The PDK used here is ASAP7 with modified .lib files: the timing, capacitance and power values were changed, while the .lef, .gds and wire RC files are unchanged. All results below are for the modified .lib, and differ from what the original PDK gives.

File: src/rtl/glay_control_pkg.sv
// Shared kernel-control types for the compute-unit scheduler.
// State encoding, watchdog width and index-width helper.
package glay_control_pkg;

    localparam int CU_COUNT_GLOBAL         = 4;
    localparam int CU_SCHED_WATCHDOG_WIDTH = 32;

    typedef enum logic [2:0] {
        CU_SCHED_RESET,
        CU_SCHED_SETUP,
        CU_SCHED_ARMED,
        CU_SCHED_DISPATCH,
        CU_SCHED_WAIT,
        CU_SCHED_COMPLETE
    } cu_scheduler_state;

    function automatic int cu_sched_idx_width(input int n);
        return (n > 1) ? $clog2(n) : 1;
    endfunction

endpackage

File: src/rtl/glay_kernel_cu_scheduler_if.sv
// Kernel-control <-> cluster-array bundle of the CU scheduler.
// master = kernel control / cluster side, slave = scheduler.
interface glay_kernel_cu_scheduler_if
    import glay_control_pkg::*;
#(
    parameter int NUM_GRAPH_CLUSTERS = CU_COUNT_GLOBAL
);

    logic                          descriptor_valid_in;
    logic [NUM_GRAPH_CLUSTERS-1:0] cu_setup_ack_in;
    logic [NUM_GRAPH_CLUSTERS-1:0] cu_done_in;
    logic [NUM_GRAPH_CLUSTERS-1:0] cu_start_out;
    logic [NUM_GRAPH_CLUSTERS-1:0] glay_cu_setup_out;
    logic [NUM_GRAPH_CLUSTERS-1:0] glay_cu_done_out;
    logic                          sched_error_out;

    modport master (
        output descriptor_valid_in,
        output cu_setup_ack_in,
        output cu_done_in,
        input  cu_start_out,
        input  glay_cu_setup_out,
        input  glay_cu_done_out,
        input  sched_error_out
    );

    modport slave (
        input  descriptor_valid_in,
        input  cu_setup_ack_in,
        input  cu_done_in,
        output cu_start_out,
        output glay_cu_setup_out,
        output glay_cu_done_out,
        output sched_error_out
    );

endinterface

File: src/rtl/glay_kernel_cu_scheduler_watchdog.sv
// WAIT-state watchdog: counter, limit compare, sticky error.
// Only instantiated with GLAY_CU_SCHEDULER_WATCHDOG_EN defined.
module glay_kernel_cu_scheduler_watchdog
    import glay_control_pkg::*;
#(
    parameter logic [CU_SCHED_WATCHDOG_WIDTH-1:0] WATCHDOG_LIMIT = 32'd1_000_000
) (
    input  logic ap_clk,
    input  logic areset,
    input  logic wait_entry,
    input  logic in_wait,
    output logic timeout,
    output logic error
);

    localparam int W = CU_SCHED_WATCHDOG_WIDTH;

    logic [W-1:0] cnt_q;

    // fires on the WATCHDOG_LIMIT-th WAIT cycle
    assign timeout = in_wait && ((cnt_q + W'(1)) == WATCHDOG_LIMIT);

    always_ff @(posedge ap_clk) begin
        if (areset) begin
            cnt_q <= '0;
            error <= 1'b0;
        end else begin
            if (wait_entry)
                cnt_q <= '0;
            else if (in_wait)
                cnt_q <= cnt_q + W'(1);
            if (timeout)
                error <= 1'b1;
        end
    end

endmodule

File: src/rtl/glay_kernel_cu_scheduler.sv
// Gates CU setup, staggers per-cluster starts, collects sticky dones.
// Optional WAIT watchdog: define GLAY_CU_SCHEDULER_WATCHDOG_EN.
module glay_kernel_cu_scheduler
    import glay_control_pkg::*;
#(
    parameter int          NUM_GRAPH_CLUSTERS = CU_COUNT_GLOBAL,
    parameter logic [31:0] WATCHDOG_LIMIT     = 32'd1_000_000
) (
    input logic                        ap_clk,
    input logic                        areset,
    glay_kernel_cu_scheduler_if.slave  bus
);

    localparam int N  = NUM_GRAPH_CLUSTERS;
    localparam int IW = cu_sched_idx_width(N);
    localparam logic [IW-1:0] LAST = IW'(N - 1);

    cu_scheduler_state state_q, state_d;

    logic          valid_q;
    logic [N-1:0]  ack_q, done_in_q;
    logic [IW-1:0] idx_q, idx_d;
    logic [N-1:0]  started_q, started_d;
    logic [N-1:0]  start_q, start_d;
    logic [N-1:0]  setup_q, setup_d;
    logic [N-1:0]  done_q, done_d;
    logic          timeout, error;

    always_ff @(posedge ap_clk) begin
        if (areset) begin
            state_q   <= CU_SCHED_RESET;
            valid_q   <= 1'b0;
            ack_q     <= '0;
            done_in_q <= '0;
            idx_q     <= '0;
            started_q <= '0;
            start_q   <= '0;
            setup_q   <= '1;
            done_q    <= '0;
        end else begin
            state_q   <= state_d;
            valid_q   <= bus.descriptor_valid_in;
            ack_q     <= bus.cu_setup_ack_in;
            done_in_q <= bus.cu_done_in;
            idx_q     <= idx_d;
            started_q <= started_d;
            start_q   <= start_d;
            setup_q   <= setup_d;
            done_q    <= done_d;
        end
    end

    always_comb begin
        state_d   = state_q;
        idx_d     = idx_q;
        started_d = started_q;
        start_d   = '0;
        setup_d   = '0;
        done_d    = done_q;
        unique case (state_q)
            CU_SCHED_RESET: begin
                setup_d = ~ack_q;
                state_d = CU_SCHED_SETUP;
            end
            CU_SCHED_SETUP: begin
                setup_d = ~ack_q;
                if (&ack_q)
                    state_d = CU_SCHED_ARMED;
            end
            CU_SCHED_ARMED: begin
                idx_d = '0;
                if (valid_q)
                    state_d = CU_SCHED_DISPATCH;
            end
            CU_SCHED_DISPATCH: begin
                start_d[idx_q]   = 1'b1;
                started_d[idx_q] = 1'b1;
                // started_q is the pre-pulse view: dones for clusters not yet started drop
                done_d = done_q | (done_in_q & started_q);
                idx_d  = idx_q + 1'b1;
                if (idx_q == LAST)
                    state_d = CU_SCHED_WAIT;
            end
            CU_SCHED_WAIT: begin
                done_d = done_q | (done_in_q & started_q);
                if (&done_q)
                    state_d = CU_SCHED_COMPLETE;
                if (timeout)
                    done_d = '1;
            end
            CU_SCHED_COMPLETE: begin
                if (!valid_q) begin
                    done_d    = '0;
                    started_d = '0;
                    state_d   = CU_SCHED_ARMED;
                end
            end
            default: state_d = CU_SCHED_RESET;
        endcase
    end

`ifdef GLAY_CU_SCHEDULER_WATCHDOG_EN
    logic in_wait, wait_entry;

    assign in_wait    = (state_q == CU_SCHED_WAIT);
    assign wait_entry = !in_wait && (state_d == CU_SCHED_WAIT);

    glay_kernel_cu_scheduler_watchdog #(
        .WATCHDOG_LIMIT (WATCHDOG_LIMIT)
    ) u_watchdog (
        .ap_clk     (ap_clk),
        .areset     (areset),
        .wait_entry (wait_entry),
        .in_wait    (in_wait),
        .timeout    (timeout),
        .error      (error)
    );
`else
    assign timeout = 1'b0;
    assign error   = 1'b0;
`endif

    assign bus.cu_start_out      = start_q;
    assign bus.glay_cu_setup_out = setup_q;
    assign bus.glay_cu_done_out  = done_q;
    assign bus.sched_error_out   = error;

endmodule
File: src/flat_wrapper.sv
// flat-port wrapper written by rule: the top's interface ports become plain ports
module glay_kernel_cu_scheduler_flat import glay_control_pkg::*;
#(
    parameter int          NUM_GRAPH_CLUSTERS = CU_COUNT_GLOBAL,
    parameter logic [31:0] WATCHDOG_LIMIT     = 32'd1_000_000
)
  (ap_clk, areset, bus_descriptor_valid_in, bus_cu_setup_ack_in, bus_cu_done_in, bus_cu_start_out, bus_glay_cu_setup_out, bus_glay_cu_done_out, bus_sched_error_out);
  glay_kernel_cu_scheduler_if #(.NUM_GRAPH_CLUSTERS(NUM_GRAPH_CLUSTERS)) bus_i ();
  input logic ap_clk;
  input logic areset;
  input wire logic [$bits(bus_i.descriptor_valid_in)-1:0] bus_descriptor_valid_in;
  input wire logic [$bits(bus_i.cu_setup_ack_in)-1:0] bus_cu_setup_ack_in;
  input wire logic [$bits(bus_i.cu_done_in)-1:0] bus_cu_done_in;
  output wire logic [$bits(bus_i.cu_start_out)-1:0] bus_cu_start_out;
  output wire logic [$bits(bus_i.glay_cu_setup_out)-1:0] bus_glay_cu_setup_out;
  output wire logic [$bits(bus_i.glay_cu_done_out)-1:0] bus_glay_cu_done_out;
  output wire logic [$bits(bus_i.sched_error_out)-1:0] bus_sched_error_out;
  assign bus_i.descriptor_valid_in = bus_descriptor_valid_in;
  assign bus_i.cu_setup_ack_in = bus_cu_setup_ack_in;
  assign bus_i.cu_done_in = bus_cu_done_in;
  assign bus_cu_start_out = bus_i.cu_start_out;
  assign bus_glay_cu_setup_out = bus_i.glay_cu_setup_out;
  assign bus_glay_cu_done_out = bus_i.glay_cu_done_out;
  assign bus_sched_error_out = bus_i.sched_error_out;
  glay_kernel_cu_scheduler #(.NUM_GRAPH_CLUSTERS(NUM_GRAPH_CLUSTERS), .WATCHDOG_LIMIT(WATCHDOG_LIMIT)) u_core (.ap_clk(ap_clk), .areset(areset), .bus(bus_i));
endmodule
File: config.mk
export PLATFORM = asap7
export DESIGN_NAME = glay_kernel_cu_scheduler_flat
export DESIGN_NICKNAME = d
export VERILOG_FILES = /design/src/rtl/glay_control_pkg.sv /design/src/rtl/glay_kernel_cu_scheduler_if.sv /design/src/rtl/glay_kernel_cu_scheduler_watchdog.sv /design/src/rtl/glay_kernel_cu_scheduler.sv /design/src/flat_wrapper.sv
export SDC_FILE = /design/constraint.sdc
export NUM_CORES = 1
export LEC_CHECK = 0
export BUFFER_PORTS_ARGS = -buffer_cell BUFx3_ASAP7_75t_R
export CORE_MARGIN = 1
export CORE_UTILIZATION = 59
export CORNER = WC
export CTS_CLUSTER_SIZE = 30
export DETAILED_ROUTE_END_ITERATION = 16
export PLACE_DENSITY = 0.89
export SLEW_MARGIN = 20
export SYNTH_ARGS = -nofsm -noshare
export SYNTH_HDL_FRONTEND = slang
export SYNTH_SLANG_ARGS = --single-unit
export WC_NLDM_LIB_FILES = /design/modified/asap7sc7p5t_AO_RVT_SS_nldm_211120.lib /design/modified/asap7sc7p5t_INVBUF_RVT_SS_nldm_220122.lib /design/modified/asap7sc7p5t_OA_RVT_SS_nldm_211120.lib /design/modified/asap7sc7p5t_SIMPLE_RVT_SS_nldm_211120.lib /design/modified/asap7sc7p5t_SEQ_RVT_SS_nldm_220123.lib
File: constraint.sdc
# times in ps, capacitances in fF
create_clock -name ap_clk -period 760 [get_ports ap_clk]
set_clock_uncertainty 5 [all_clocks]
set_input_delay 228 -clock ap_clk [delete_from_list [all_inputs] [get_ports ap_clk]]
set_output_delay 228 -clock ap_clk [all_outputs]
set_load 2 [all_outputs]
File: asap7_excerpts/config.mk
# Some lines of asap7/config.mk
# A value set with ?= is a default, which the design's own settings replace.
export DONT_USE_CELLS          = *x1p*_ASAP7* *xp*_ASAP7*
export DONT_USE_CELLS          += SDF* ICG*
export MIN_ROUTING_LAYER       ?= M2
export MIN_CLK_ROUTING_LAYER   ?= M4
export MAX_ROUTING_LAYER       ?= M7
File: asap7_excerpts/tech.lef
# Some lines of asap7/lef/asap7_tech_1x_201209.lef
LAYER M2
  TYPE ROUTING ;
  DIRECTION HORIZONTAL ;
  WIDTH 0.018 ;
  PITCH 0.045 0.036 ;
END M2
LAYER M3
  TYPE ROUTING ;
  DIRECTION VERTICAL ;
  PITCH 0.036 ;
  WIDTH 0.018 ;
END M3
LAYER M4
  TYPE ROUTING ;
  DIRECTION HORIZONTAL ;
  PITCH 0.048 ;
  WIDTH 0.024 ;
END M4
LAYER M5
  TYPE ROUTING ;
  DIRECTION VERTICAL ;
  PITCH 0.048 ;
  WIDTH 0.024 ;
END M5
LAYER M6
  TYPE ROUTING ;
  DIRECTION HORIZONTAL ;
  PITCH 0.064 ;
  WIDTH 0.032 ;
END M6
LAYER M7
  TYPE ROUTING ;
  DIRECTION VERTICAL ;
  PITCH 0.064 ;
  WIDTH 0.032 ;
  TYPE ROUTING ;
  DIRECTION VERTICAL ;
END M7
# Some lines of asap7/lef/asap7sc7p5t_28_R_1x_220121a.lef
SITE asap7sc7p5t
  CLASS CORE ;
  SIZE 0.054 BY 0.270 ;
END asap7sc7p5t
File: asap7_excerpts/setRC.tcl
# Some lines of asap7/setRC.tcl
# kohm/um and fF/um, for estimates until the routed wires are extracted.
set_layer_rc -layer M2 -resistance 4.62311E-02 -capacitance 1.84542E-01
set_layer_rc -layer M3 -resistance 3.63251E-02 -capacitance 1.53955E-01
set_layer_rc -layer M4 -resistance 2.03083E-02 -capacitance 1.89434E-01
set_layer_rc -layer M5 -resistance 1.93005E-02 -capacitance 1.71593E-01
set_layer_rc -layer M6 -resistance 1.18619E-02 -capacitance 1.76146E-01
set_layer_rc -layer M7 -resistance 1.25311E-02 -capacitance 1.47030E-01
set_wire_rc -signal -resistance 3.23151E-02 -capacitance 1.73323E-01
set_wire_rc -clock -resistance 5.13971E-02 -capacitance 1.44549E-01
File: asap7_excerpts/modified/cells.lib
/* modified .lib (not the original values) */
/* An excerpt, not the whole library; the values are the modified ones that the flow read. Cells:
   for some kinds of gate, the type with the most total area after synthesis of run 1. Some cells of
   the worst setup path after layout of run 1 are included. Some of that path's arcs have their
   delay table, with only the index points near the path's slews and loads. The other tables are
   samples, cut to their first index points. All files have the units and conditions of the first.
   Other cells, attributes and tables are omitted. */
/* /design/modified/asap7sc7p5t_AO_RVT_SS_nldm_211120.lib (modified) */
library (asap7sc7p5t_AO_RVT_SS_nldm_211120) {
  delay_model : table_lookup;
  capacitive_load_unit (1,ff);
  leakage_power_unit : "1pW";
  time_unit : "1ps";
  voltage_unit : "1V";
  nom_voltage : 0.63;
  lu_table_template (delay_template_7x7_x1) {
    variable_1 : input_net_transition;
    variable_2 : total_output_net_capacitance;
  }
  power_lut_template (power_template_7x7_x1) {
    variable_1 : input_transition_time;
    variable_2 : total_output_net_capacitance;
  }
  cell (AOI21x1_ASAP7_75t_R) {
    area : 0.11664;
    leakage_power () {
      value : 2441.84;
    }
    pin (Y) {
      direction : output;
      function : "(!A1 * !B) + (!A2 * !B)";
      timing () {
        related_pin : "A1";
        timing_sense : negative_unate;
        timing_type : combinational;
        cell_rise (delay_template_7x7_x1) {
          index_1 ("5, 10");
          index_2 ("0.36, 0.72");
          values ( \
            "13.1285, 15.8079", \
            "14.4244, 17.1234" \
          );
        }
      }
      internal_power () {
        related_pin : "B";
        when : "(!A1 * !A2)";
        rise_power (power_template_7x7_x1) {
          index_1 ("5, 10, 20");
          index_2 ("0.36, 0.72, 1.44");
          values ( \
            "0.264861, 0.268104, 0.271259", \
            "0.260296, 0.262016, 0.26648", \
            "0.255028, 0.256722, 0.258694" \
          );
        }
      }
    }
    pin (A1) {
      direction : input;
      capacitance : 0.833855;
    }
    pin (A2) {
      direction : input;
      capacitance : 0.717135;
    }
    pin (B) {
      direction : input;
      capacitance : 0.863743;
    }
  }
}
/* /design/modified/asap7sc7p5t_INVBUF_RVT_SS_nldm_220122.lib (modified) */
library (asap7sc7p5t_INVBUF_RVT_SS_nldm_211120) {
  lu_table_template (delay_template_7x7_x1) {
    variable_1 : input_net_transition;
    variable_2 : total_output_net_capacitance;
  }
  cell (BUFx2_ASAP7_75t_R) {
    area : 0.0729;
    leakage_power () {
      value : 1433.28;
    }
    pin (Y) {
      direction : output;
      function : "A";
    }
    pin (A) {
      direction : input;
      capacitance : 0.359615;
    }
  }
  cell (BUFx3_ASAP7_75t_R) {
    area : 0.08748;
    pin (Y) {
      direction : output;
      function : "A";
      timing () {
        related_pin : "A";
        timing_sense : positive_unate;
        timing_type : combinational;
        cell_rise (delay_template_7x7_x1) {
          index_1 ("10, 20");
          index_2 ("1.44, 2.88");
          values ( \
            "14.0309, 16.2862", \
            "16.2859, 18.5263" \
          );
        }
      }
    }
    pin (A) {
      direction : input;
      capacitance : 0.417272;
    }
  }
  cell (INVx1_ASAP7_75t_R) {
    area : 0.04374;
    leakage_power () {
      value : 473.796;
    }
    pin (Y) {
      direction : output;
      function : "!A";
      timing () {
        related_pin : "A";
        timing_sense : negative_unate;
        timing_type : combinational;
        cell_rise (delay_template_7x7_x1) {
          index_1 ("40, 80");
          index_2 ("0.72, 1.44, 2.88");
          values ( \
            "13.3107, 17.7053, 24.3578", \
            "17.6417, 23.761, 32.9498" \
          );
        }
      }
    }
    pin (A) {
      direction : input;
      capacitance : 0.601917;
    }
  }
}
/* /design/modified/asap7sc7p5t_OA_RVT_SS_nldm_211120.lib (modified) */
library (asap7sc7p5t_OA_RVT_SS_nldm_211120) {
  lu_table_template (delay_template_7x7_x1) {
    variable_1 : input_net_transition;
    variable_2 : total_output_net_capacitance;
  }
  cell (OA21x2_ASAP7_75t_R) {
    area : 0.10206;
    leakage_power () {
      value : 1697.06;
    }
    pin (Y) {
      direction : output;
      function : "(A1 * B) + (A2 * B)";
      timing () {
        related_pin : "A1";
        timing_sense : positive_unate;
        timing_type : combinational;
        cell_rise (delay_template_7x7_x1) {
          index_1 ("5, 10, 20");
          index_2 ("1.44, 2.88, 5.76");
          values ( \
            "30.4993, 36.3595, 46.5879", \
            "32.0457, 37.914, 48.1457", \
            "35.5325, 41.3728, 51.6123" \
          );
        }
      }
    }
    pin (A1) {
      direction : input;
      capacitance : 0.466835;
    }
    pin (A2) {
      direction : input;
      capacitance : 0.494061;
    }
    pin (B) {
      direction : input;
      capacitance : 0.483763;
    }
  }
}
/* /design/modified/asap7sc7p5t_SIMPLE_RVT_SS_nldm_211120.lib (modified) */
library (asap7sc7p5t_SIMPLE_RVT_SS_nldm_211120) {
  lu_table_template (delay_template_7x7_x1) {
    variable_1 : input_net_transition;
    variable_2 : total_output_net_capacitance;
  }
  power_lut_template (power_template_7x7_x1) {
    variable_1 : input_transition_time;
    variable_2 : total_output_net_capacitance;
  }
  cell (AND2x2_ASAP7_75t_R) {
    area : 0.08748;
    leakage_power () {
      value : 1468;
    }
    pin (Y) {
      direction : output;
      function : "(A * B)";
      timing () {
        related_pin : "A";
        timing_sense : positive_unate;
        timing_type : combinational;
        cell_rise (delay_template_7x7_x1) {
          index_1 ("5, 10, 20");
          index_2 ("1.44, 2.88, 5.76");
          values ( \
            "21.532, 25.8494, 33.4537", \
            "22.6171, 26.9323, 34.5419", \
            "24.6104, 28.9122, 36.5194" \
          );
        }
      }
      internal_power () {
        related_pin : "B";
        rise_power (power_template_7x7_x1) {
          index_1 ("5, 10, 20");
          index_2 ("1.44, 2.88");
          values ( \
            "0.144402, 0.150694", \
            "0.142636, 0.148511", \
            "0.138943, 0.144384" \
          );
        }
      }
    }
    pin (A) {
      direction : input;
      capacitance : 0.407221;
    }
    pin (B) {
      direction : input;
      capacitance : 0.446253;
    }
  }
  cell (NAND2x1_ASAP7_75t_R) {
    area : 0.08748;
    leakage_power () {
      value : 1213.68;
    }
    pin (Y) {
      direction : output;
      function : "(!A) + (!B)";
      timing () {
        related_pin : "A";
        timing_sense : negative_unate;
        timing_type : combinational;
        cell_rise (delay_template_7x7_x1) {
          index_1 ("5, 10, 20");
          index_2 ("0.72, 1.44, 2.88");
          values ( \
            "8.90676, 11.731, 17.2604", \
            "9.8851, 12.7336, 18.2859", \
            "11.9901, 14.8213, 20.3738" \
          );
        }
      }
    }
    pin (A) {
      direction : input;
      capacitance : 0.924899;
    }
    pin (B) {
      direction : input;
      capacitance : 0.924444;
    }
  }
  cell (NOR2x1_ASAP7_75t_R) {
    area : 0.08748;
    leakage_power () {
      value : 933.246;
    }
    pin (Y) {
      direction : output;
      function : "(!A * !B)";
      timing () {
        related_pin : "A";
        timing_sense : negative_unate;
        timing_type : combinational;
        cell_rise (delay_template_7x7_x1) {
          index_1 ("5, 10");
          index_2 ("0.72, 1.44, 2.88");
          values ( \
            "9.06405, 12.0866, 18.0658", \
            "10.1249, 13.1699, 19.1736" \
          );
        }
      }
    }
    pin (A) {
      direction : input;
      capacitance : 0.639339;
    }
    pin (B) {
      direction : input;
      capacitance : 0.649845;
    }
  }
  cell (OR3x1_ASAP7_75t_R) {
    area : 0.08748;
    leakage_power () {
      value : 1225.77;
    }
    pin (Y) {
      direction : output;
      function : "(A) + (B) + (C)";
      timing () {
        related_pin : "A";
        timing_sense : positive_unate;
        timing_type : combinational;
        cell_rise (delay_template_7x7_x1) {
          index_1 ("5, 10");
          index_2 ("0.72, 1.44");
          values ( \
            "14.8231, 18.5783", \
            "16.1669, 19.9406" \
          );
        }
      }
    }
    pin (A) {
      direction : input;
      capacitance : 0.417376;
    }
    pin (B) {
      direction : input;
      capacitance : 0.388286;
    }
    pin (C) {
      direction : input;
      capacitance : 0.388682;
    }
  }
  cell (TIELOx1_ASAP7_75t_R) {
    area : 0.04374;
    leakage_power () {
      value : 1.96633;
    }
    pin (L) {
      direction : output;
      function : "0";
    }
  }
}
/* /design/modified/asap7sc7p5t_SEQ_RVT_SS_nldm_220123.lib (modified) */
library (asap7sc7p5t_SEQ_RVT_SS_nldm_220123) {
  lu_table_template (delay_template_7x7) {
    variable_1 : input_net_transition;
    variable_2 : total_output_net_capacitance;
  }
  power_lut_template (passive_power_template_7x1) {
    variable_1 : input_transition_time;
  }
  cell (DFFHQNx1_ASAP7_75t_R) {
    area : 0.2916;
    leakage_power () {
      value : 3746.41;
    }
    pin (QN) {
      direction : output;
      function : "IQN";
      timing () {
        related_pin : "CLK";
        timing_sense : non_unate;
        timing_type : rising_edge;
        cell_fall (delay_template_7x7) {
          index_1 ("10, 20, 40");
          index_2 ("0.72, 1.44, 2.88");
          values ( \
            "63.6806, 71.1541, 82.936", \
            "66.9375, 74.411, 86.1844", \
            "73.0859, 80.5559, 92.3319" \
          );
        }
      }
    }
    pin (CLK) {
      direction : input;
      capacitance : 0.326046;
      internal_power () {
        when : "(!D * !QN)";
        fall_power (passive_power_template_7x1) {
          index_1 ("5, 10");
          values ( \
            "0.532536, 0.530055" \
          );
        }
      }
    }
    pin (D) {
      direction : input;
      capacitance : 0.38305;
    }
    ff (IQN,IQNN) {
      clocked_on : "CLK";
      next_state : "!D";
    }
  }
}
# results with the modified .lib
======== The excerpt's cells in the synthesized netlist of run 1 ========
instances and area
  library cell                  number  area (um^2)
  DFFHQNx1                      30      8.748
  AND2x2                        14      1.225
  AOI21x1                       10      1.166
  INVx1                         20      0.875
  OA21x2                        7       0.714
  OR3x1                         8       0.700
  BUFx2                         9       0.656
  NOR2x1                        3       0.262
  BUFx3                         2       0.175
  NAND2x1                       2       0.175
  TIELOx1                       1       0.044
  types not in the excerpt (8)  28      2.726
  all cells                     134     17.467

======== Slew, load and delay along the final worst setup path of run 1 ========
Loads are pin plus wire capacitance. Wire resistance can move a delay away from a plain table lookup.
launch
  kind .................................... register to output
  launch clock arrival .................... 37.3 ps
arcs
  library cell  pins       edges         wire delay to the input (ps)  input transition (ps)  fanout  load capacitance (fF)  cell delay (ps)  arrival at the output (ps)
  DFFHQNx1      CLK -> QN  rise -> fall  0.0                           20.3                   3       2.25                   81.0             118.3
  INVx1         A -> Y     fall -> rise  0.2                           44.4                   1       0.43                   11.9             130.5
  BUFx3         A -> Y     rise -> rise  0.0                           13.5                   1       2.15                   15.9             146.3
end of the path
  arrival ................................. 146.5 ps
  data required time ...................... 527.0 ps
  setup slack ............................. 380.5 ps

# results with the modified .lib
==> results_dict.tcl, run 1 <==
set metrics [dict create \
    synthDominantCellAreaShare_pct 50.1 \
    hold_viol_final 0 \
    source_to_sink_clock_delay_at_the_later_pin_of_the_worst_skew_pair_ps 38 \
    critPathBufInv 2 \
    hp-class "reg -> reg" \
    m4WireLength_um 30 \
    timing.final.crit_share_pct 49.9 \
    timing.setup.tns_ps 0 \
    ir_worst_vdd_uv 3520 \
    antenna_left 0 \
    tritoncts "built" \
    synthesis.area_per_instance_um2 0.130 \
    timing.critical_path.slowest_cell_delay_ps 81 \
    synth_common_cells "DFFHQNx1_ASAP7_75t_R (30), INVx1_ASAP7_75t_R (20), AND2x2_ASAP7_75t_R (14)" \
    detailroute.via_count 1122 \
    cts_setup_buffers 0 \
    synth.area.top_cells "DFFHQNx1_ASAP7_75t_R (50%), AND2x2_ASAP7_75t_R (7.0%), AOI21x1_ASAP7_75t_R (6.7%)" \
    root_buffer "BUFx2_ASAP7_75t_R" \
    port_buffers 22 \
    post_placement_cell_area_um2 19.5 \
    clkTransAtPathRegs_ps 20 \
    die_area_um2 55.4 \
    cts.sinks 30 \
    max-clock-path-buffers 2 \
    synth_async_sr_flop_share_pct 0 \
    finalNetCount 162 \
    m2Wirelength_um 98 \
    final_max_slew_viol_count 0 \
    drt-total-wl_um 268 \
    final-setup-viol-count 0 \
    dp_hpwl_um 209 \
    rows 19 \
    drt_drc_violations_left 0 \
    run_status "finished clean" \
    tritoncts.num_buffers 5 \
    flow.area_growth_from_synthesis_pct 15.3 \
    period_needed_ps 380 \
    worst-setup-path-type "reg -> out" \
    htreeDepth 2 \
    route.m3.wl_um 124 \
    slowest_stage "DFFHQNx1_ASAP7_75t_R" \
    synth_ff_type "DFFHQNx1_ASAP7_75t_R" \
    floorplan.initialDensity_pct 63.1 \
    reported_max_cap_violation_count 0 \
    drive_above_1_share_pct 34.2 \
    routabilityCongestion 0.460 \
    grt_pass1_wl_um 467 \
    worst_slew_pin_slew_ps 97.5 \
    synth_seq_area_share_pct 50.1 \
    max-slew-margin-rel_pct 69.5 \
    worstPathMaxFanout 3 \
    critPathLaunchType "flop" \
    globalRoute.totalOverflow 0 \
    boundaryPins 24 \
    worstSetupEndpointType "output port" \
    core_area_um2 27.7 \
    yosys.area.top_type "DFFHQNx1_ASAP7_75t_R" \
    hold_buffers 0 \
    fin_area_um2 20.1 \
    wl_per_cell_um 1.41 \
    grt_usage_pct 6.48 \
    first_global_vias 1111 \
    required_ps 527 \
    p_leak_nw 245 \
    timing.critical_path.max_delay_family "flip-flops" \
    synth.yosys.warnings 1 \
    power_density_mw_per_mm2 5080 \
    final_util_pct 72.7 \
    power_mw 0.102 \
    worstPathArrival_ps 147 \
    floorplan.die.height_um 7.44 \
    cts_resized 0 \
    yosysMostFrequentCell "DFFHQNx1_ASAP7_75t_R" \
    netlist_instances 134 \
    avgViaCountPerCell 5.91 \
    number_of_different_library_cells_in_the_post_synthesis_netlist 19 \
    final.fill_count 147 \
    drt_pre_antenna_iters 2 \
    max_freq_mhz 2630 \
    synth.ff_latch_count 30 \
    chipWidth_um 7.44 \
    crit_chain "INVx1, BUFx3" \
    synthesis.nets 145 \
    n_antenna_cell 0 \
    syn_area_um2 17.5 \
    largest_net_degree_at_the_start_of_global_routing 14 \
    setup_repair_after_global_routing_missed_its_margin "false" \
    drt-initial-drc-count 25 \
]
## cell type report
| type | count | area, µm² | area share (%) |
|---|---|---|---|
| inverter | 20 | 0.875 | 4.34 |
| clock inverter | 1 | 0.0583 | 0.290 |
| sequential | 30 | 8.75 | 43.4 |
| tap | 38 | 1.11 | 5.50 |
| clock buffer | 7 | 0.554 | 2.75 |
| tie | 1 | 0.0437 | 0.217 |
| timing repair buffer | 22 | 1.92 | 9.56 |
| multi-input combinational | 71 | 6.82 | 33.9 |
## state kept, by name, summed over array words and instances (netlist names)
| signal | cells |
|---|---|
| u_core.ack_q | 4 |
| u_core.state_q | 3 |
| u_core.bus.cu_start_out | 4 |
| u_core.idx_q | 2 |
| u_core.bus.glay_cu_setup_out | 4 |
| u_core.bus.glay_cu_done_out | 4 |
| u_core.valid_q | 1 |
| u_core.started_q | 4 |
| u_core.done_in_q | 4 |
## final timing paths
path	start	endpoint	slack [ps]	cells after the start
setup / recovery	u_core.bus.glay_cu_done_out[0]$_SDFFE_PP0P_	bus_glay_cu_done_out[0]	380	2
setup reg to reg	u_core.state_q[1]$_SDFFE_PP0P_	u_core.state_q[2]$_SDFFE_PP0P_	402	5
hold / removal	u_core.started_q[0]$_SDFFE_PP0P_	u_core.started_q[0]$_SDFFE_PP0P_	64	1
hold reg to reg	u_core.started_q[0]$_SDFFE_PP0P_	u_core.started_q[0]$_SDFFE_PP0P_	64	1
## worst reg2reg max path, stage by stage, from the launching register on
cell                  delay, ps
DFFHQNx1_ASAP7_75t_R        104
INVx1_ASAP7_75t_R            44
AND3x1_ASAP7_75t_R           38
AO221x1_ASAP7_75t_R          72
OA21x2_ASAP7_75t_R           49
OA21x2_ASAP7_75t_R           30
## kinds of logic after synthesis
kind of cell / count (synthesis) / synth area share [%]
flops: 30 / 50.1
compound gates: 28 / 16.9
buf+inv: 32 / 10.6
other cells: 1 / 0.250
simple gates: 43 / 22.1
## routing by layer
| metal | track usage (%) | part of all wire (%) |
|---|---|---|
| M7 | 0 | 0 |
| M6 | 0 | 0 |
| M5 | 3.10 | 5.6 |
| M4 | 3.41 | 11 |
| M3 | 12.3 | 46 |
| M2 | 13.1 | 37 |
## report_power, final
group | leakage [nW] | internal [mW] | switching, mW | total (mW)
sequential | 98.2 | 0.0507 | 0.00369 | 0.0545
clock | 6.21 | 0.0121 | 0.00930 | 0.0214
combinational | 140 | 0.0159 | 0.0103 | 0.0263
## layout by cell type (no fill, tap or decap), types with 2 or more instances in the layout
cell type and count:
AND2x2_ASAP7_75t_R 14, AND3x1_ASAP7_75t_R 8, AO21x1_ASAP7_75t_R 8, AOI21x1_ASAP7_75t_R 10, BUFx2_ASAP7_75t_R 6, BUFx3_ASAP7_75t_R 22, DFFHQNx1_ASAP7_75t_R 30, INVx1_ASAP7_75t_R 20
NAND2x1_ASAP7_75t_R 2, NOR2x1_ASAP7_75t_R 3, OA21x2_ASAP7_75t_R 7, OAI21x1_ASAP7_75t_R 2, OR3x1_ASAP7_75t_R 8, OR4x1_ASAP7_75t_R 6
## stage by stage
| stage | hold slack, ps | cells | setup slack [ps] |
|---|---|---|---|
| after CTS | 63.9 | 190 | 379 |
| after global routing | 66.2 | 190 | 373 |
| after global placement | 63.2 | 182 | 382 |
| after floorplan | 61.2 | 134 | 407 |
| final | 63.9 | 190 | 380 |
| after detailed placement | 64.2 | 182 | 377 |
(Power assumes the default switching activity.)
==> run 2, diff against run 1 <==
- CORE_UTILIZATION: 59 -> 55
- PLACE_DENSITY: 0.89 -> 0.84
- clock period: 760 -> 370 ps (I/O delays scaled with it)
# results with the modified .lib
==> results_dict.tcl, run 2 (synthesis gave the netlist of run 1 again) <==
set metrics [dict create \
    clkTransAtPathRegs_ps 21 \
    reg2reg_to "u_core.state_q[2]$_SDFFE_PP0P_" \
    floorplan.die.height_um 7.64 \
    globalRoute.totalOverflow 0 \
    max_freq_mhz 2990 \
    flow.area_growth_from_synthesis_pct 18.1 \
    timing.final.crit_share_pct 90.4 \
    dp_hpwl_um 199 \
    chipWidth_um 7.64 \
    floorplan.initialDensity_pct 58.2 \
    p_seq_share_pct 51.2 \
    dp.cells 187 \
    power.share.switching_pct 22.0 \
    timing.setup.tns_ps 0 \
    ir_worst_vdd_uv 6120 \
    r2r.worst_path.cells 5 \
    rows 20 \
    worstSetupEndpointType "flop" \
    antenna_left 0 \
    avgViaCountPerCell 5.73 \
    cts_setup_buffers 0 \
    worstPathMaxFanout 8 \
    max-slew-margin-rel_pct 73.8 \
    worst_slew_pin_slew_ps 83.8 \
    p_int_mw 0.167 \
    setup_repair_after_global_routing_missed_its_margin "false" \
    reg2reg_from "u_core.state_q[0]$_SDFFE_PP0P_" \
    port_buffers 22 \
    detailroute.via_count 1117 \
    source_to_sink_clock_delay_at_the_later_pin_of_the_worst_skew_pair_ps 38 \
    route.m3.wl_um 121 \
    cts.sinks 30 \
    clock_power_share_pct 20.4 \
    boundaryPins 24 \
    slowest_stage "DFFHQNx1_ASAP7_75t_R" \
    p_leak_nw 256 \
    layoutNonFillerInstCount 195 \
    cts_resized 0 \
    die_area_um2 58.3 \
    reported_max_cap_violation_count 0 \
    run_status "finished clean" \
    power_mw 0.215 \
    routabilityCongestion 0.462 \
    drt-total-wl_um 242 \
    core_area_um2 30.0 \
    wl_per_cell_um 1.24 \
    drt-initial-drc-count 28 \
    drive_above_1_share_pct 35.5 \
    max-clock-path-buffers 2 \
    final-setup-viol-count 0 \
    setup.worst_path.end "u_core.state_q[2]$_SDFFE_PP0P_" \
    required_ps 386 \
    final_max_slew_viol_count 0 \
    finalNetCount 165 \
    n_antenna_cell 0 \
    hold_viol_final 0 \
    hold_buffers 0 \
    period_needed_ps 335 \
    layout.cells.most_common_list "DFFHQNx1_ASAP7_75t_R (30), BUFx3_ASAP7_75t_R (22), INVx1_ASAP7_75t_R (20)" \
    final_util_pct 68.7 \
    place_worst_setup_slack_ps 34.9 \
    crit_chain "INVx1, AND3x1, AO221x1, OA21x2, OA21x2" \
    power_density_mw_per_mm2 10400 \
    grt_usage_pct 5.65 \
    setup.reg_to_reg.worst_slack_ps 35 \
    critPathLaunch "u_core.state_q[0]$_SDFFE_PP0P_" \
    timing.critical_path.slowest_cell_delay_ps 95 \
    worstPathArrival_ps 351 \
    netSwitchingPower_mw 0.0472 \
    tritoncts "built" \
    drt_pre_antenna_iters 2 \
    timing.critical_path.max_delay_family "compound AO/OA/AOI/OAI gates" \
    worst-setup-path-type "reg -> reg" \
    postLayoutSetupSlackWorst_ps 35.3 \
    tritoncts.num_buffers 5 \
    m2Wirelength_um 82 \
    drt_drc_violations_left 0 \
    worstSetupPathDepth 5 \
    first_global_vias 1062 \
    htreeDepth 2 \
    cp_common_cell "OA21x2_ASAP7_75t_R" \
    critPathLaunchType "flop" \
    root_buffer "BUFx2_ASAP7_75t_R" \
    grt_pass1_wl_um 418 \
    share_comb_of_total_power_pct 28.4 \
    hp-class "reg -> reg" \
    largest_net_degree_at_the_start_of_global_routing 14 \
    final_common_cell "DFFHQNx1_ASAP7_75t_R" \
    critPathBufInv 1 \
    m4WireLength_um 23 \
]
-- run 2: changes by cell type in the layout (fill, tap and decap cells not counted) --
cell                previous run  this run
BUFx6f_ASAP7_75t_R             0         3
-- run 2: cell type report --
cell class / instances / area, µm²
Timing Repair Buffer: 25 / 2.36
Clock buffer: 7 / 0.554
Clock inverter: 1 / 0.0583
Fill cell: 152 / 9.40
Multi-Input combinational cell: 71 / 6.82
Inverter: 20 / 0.875
Sequential cell: 30 / 8.75
Tie cell: 1 / 0.0437
Tap cell: 40 / 1.17
-- run 2: per-layer routing --
| layer | vias up | track usage [%] | share of wire (%) |
|---|---|---|---|
| M1 | 467 | - | - |
| M2 | 567 | 10.4 | 34 |
| M3 | 61 | 11.1 | 50 |
| M4 | 22 | 3.39 | 9.5 |
| M5 | 0 | 3.03 | 6.2 |
| M6 | 0 | 0 | 0 |
| M7 | - | 0 | 0 |
-- run 2: how the worst min path moves through the flow --
stage                                  endpoint  depth (start not counted)                              from  slack [ps]
3_5_place_dp   u_core.started_q[3]$_SDFFE_PP0P_                          1  u_core.started_q[3]$_SDFFE_PP0P_          64
5_1_grt        u_core.started_q[3]$_SDFFE_PP0P_                          1  u_core.started_q[3]$_SDFFE_PP0P_          66
6_report       u_core.started_q[0]$_SDFFE_PP0P_                          1  u_core.started_q[0]$_SDFFE_PP0P_          63
2_1_floorplan  u_core.started_q[0]$_SDFFE_PP0P_                          1  u_core.started_q[0]$_SDFFE_PP0P_          61
3_3_place_gp   u_core.started_q[1]$_SDFFE_PP0P_                          1  u_core.started_q[1]$_SDFFE_PP0P_          63
4_1_cts        u_core.started_q[3]$_SDFFE_PP0P_                          1  u_core.started_q[3]$_SDFFE_PP0P_          64
-- run 2: through the flow --
step	hold WS (ps)	cell area [µm²]
floorplan	61.2	17.5
global placement	63.1	20.0
detailed placement	63.8	20.0
CTS	63.7	20.6
global route	66.2	20.6
finish	63.1	20.6
-- run 2: power by group through the flow --
stage | registers [mW] | clock network [mW] | logic [mW]
after CTS | 0.110 | 0.0442 | 0.0611
final | 0.110 | 0.0438 | 0.0609
after global placement | 0.112 | 0 | 0.0600
after detailed placement | 0.112 | 0 | 0.0609
after global routing | 0.110 | 0.0469 | 0.0634
after floorplan | 0.109 | 0 | 0.0579
==> run 3, diff against run 2 <==
- CORE_UTILIZATION: 55 -> 57
- CTS_BUF_LIST: unset -> BUFx8_ASAP7_75t_R
- PLACE_DENSITY: 0.84 -> 0.86
# results with the modified .lib
==> results_dict.tcl, run 3 (synthesis gave the netlist of run 1 again) <==
set metrics [dict create \
    core_area_um2 29.7 \
    hp-class "reg -> reg" \
    wl_per_cell_um 1.28 \
    final_max_slew_viol_count 0 \
    worstPathMaxFanout 8 \
    power.share.switching_pct 20.3 \
    cp_common_cell "OA21x2_ASAP7_75t_R" \
    worst-setup-path-type "reg -> reg" \
    p_seq_share_pct 44.7 \
    power_density_mw_per_mm2 11800 \
    period_needed_ps 340 \
    drive_above_1_share_pct 34.8 \
    max_freq_mhz 2950 \
    crit_chain "INVx1, AND3x1, AO221x1, OA21x2, OA21x2" \
    grt_util_m3_pct 10.7 \
    root_buffer "BUFx8_ASAP7_75t_R" \
    setup_repair_after_global_routing_missed_its_margin "false" \
    final_common_cell "DFFHQNx1_ASAP7_75t_R" \
    globalRoute.totalOverflow 0 \
    die_area_um2 56.8 \
    slowest_stage "DFFHQNx1_ASAP7_75t_R" \
    regArea_um2 8.75 \
    source_to_sink_clock_delay_at_the_later_pin_of_the_worst_skew_pair_ps 37 \
    cts_setup_buffers 0 \
    timing.critical_path.slowest_cell_delay_ps 91 \
    critPathLaunchType "flop" \
    cts_resized 0 \
    layout.cells.most_common_list "DFFHQNx1_ASAP7_75t_R (30), BUFx3_ASAP7_75t_R (22), INVx1_ASAP7_75t_R (21)" \
    drt-total-wl_um 249 \
    run_status "finished clean" \
    drt-initial-drc-count 31 \
    reported_max_cap_violation_count 0 \
    cts.sinks 30 \
    drt_pre_antenna_iters 2 \
    tritoncts.num_buffers 5 \
    p_int_mw 0.198 \
    flow.area_growth_from_synthesis_pct 20.6 \
    port_buffers 22 \
    share_comb_of_total_power_pct 24.7 \
    worstPathArrival_ps 354 \
    multi_input_comb_area_um2 6.82 \
    final_util_pct 70.8 \
    avgViaCountPerCell 5.78 \
    floorplan.initialDensity_pct 58.7 \
    chipWidth_um 7.54 \
    grt_usage_pct 5.92 \
    boundaryPins 24 \
    drt_drc_violations_left 0 \
    max-clock-path-buffers 2 \
    routabilityCongestion 0.458 \
    dp_hpwl_um 198 \
    detailroute.via_count 1128 \
    timing.setup.tns_ps 0 \
    final.fill_count 141 \
    hold_buffers 0 \
    rows 20 \
    floorplan.die.height_um 7.54 \
    power_mw 0.248 \
    tritoncts "built" \
    grtUsagem4_pct 3.24 \
    worstSetupEndpointType "flop" \
    gr-usage-m2_pct 11.6 \
    grt_busiest_layer "M2" \
    antenna_left 0 \
    final-setup-viol-count 0 \
    finalNetCount 165 \
    hold_viol_final 0 \
    required_ps 385 \
    ir_worst_vdd_uv 7640 \
    grt_pass1_wl_um 428 \
    setup.reg_to_reg.worst_slack_ps 30 \
    n_antenna_cell 0 \
    clock_power_share_pct 30.7 \
    first_global_vias 1070 \
    largest_net_degree_at_the_start_of_global_routing 14 \
    p_leak_nw 263 \
    netSwitchingPower_mw 0.0504 \
    max-slew-margin-rel_pct 72.9 \
    htreeDepth 2 \
    timing.final.crit_share_pct 91.8 \
    clkTransAtPathRegs_ps 11 \
    postLayoutSetupSlackWorst_ps 30.4 \
    worst_slew_pin_slew_ps 86.7 \
    place_worst_setup_slack_ps 30.5 \
]
==> run 3: cell types whose count changed in the layout (fill, tap and decap cells not counted) <==
cell | previous run | this run
BUFx2_ASAP7_75t_R | 6 | 0
BUFx4f_ASAP7_75t_R | 1 | 0
BUFx8_ASAP7_75t_R | 0 | 5
INVx1_ASAP7_75t_R | 20 | 21
INVx3_ASAP7_75t_R | 0 | 1
==> run 3: power by group through the flow <==
stage                     clock network (mW)  registers (mW)  logic (mW)
after floorplan                            0           0.109      0.0579
after global placement                     0           0.112      0.0600
after detailed placement                   0           0.113      0.0613
after CTS                             0.0769           0.111      0.0613
after global routing                  0.0798           0.111      0.0637
final                                 0.0762           0.111      0.0612
==> run 3: worst max-delay path: cells and delay by family, from the launching register on <==
| kind | cells | cell delay (ps) |
|---|---|---|
| AND/OR/NAND/NOR | 1 | 38 |
| flip-flops | 1 | 91 |
| buffers and inverters | 1 | 38 |
| AO/OA/AOI/OAI | 3 | 150 |
==> run 3: stage by stage <==
stage	hold slack, ps	std cells	instance area (µm²)
2_1_floorplan	61.2	134	17.5
3_3_place_gp	63.3	187	20.0
3_5_place_dp	63.7	187	20.0
4_1_cts	64.8	195	21.1
5_1_grt	67.6	195	21.1
6_report	64.4	195	21.1
==> run 3: layout make-up <==
type	instances	area share [%]
Sequential cell	30	41.5
Multi-Input combinational cell	71	32.4
Clock inverter	3	0.830
Tie cell	1	0.208
Inverter	20	4.15
Tap cell	40	5.54
Clock buffer	5	4.15
Timing Repair Buffer	25	11.2
==> run 3: metal layers <==
metal,wire [µm],vias up
M7,0,-
M6,0,0
M5,19,0
M4,22,24
M3,117,58
M2,90,579
M1,-,467
==> run 3: worst paths after layout <==
check                                   start                          endpoint  cells past startpoint
min          u_core.started_q[1]$_SDFFE_PP0P_  u_core.started_q[1]$_SDFFE_PP0P_                      1
max reg2reg    u_core.state_q[0]$_SDFFE_PP0P_    u_core.state_q[2]$_SDFFE_PP0P_                      5
min reg2reg  u_core.started_q[1]$_SDFFE_PP0P_  u_core.started_q[1]$_SDFFE_PP0P_                      1
max            u_core.state_q[0]$_SDFFE_PP0P_    u_core.state_q[2]$_SDFFE_PP0P_                      5
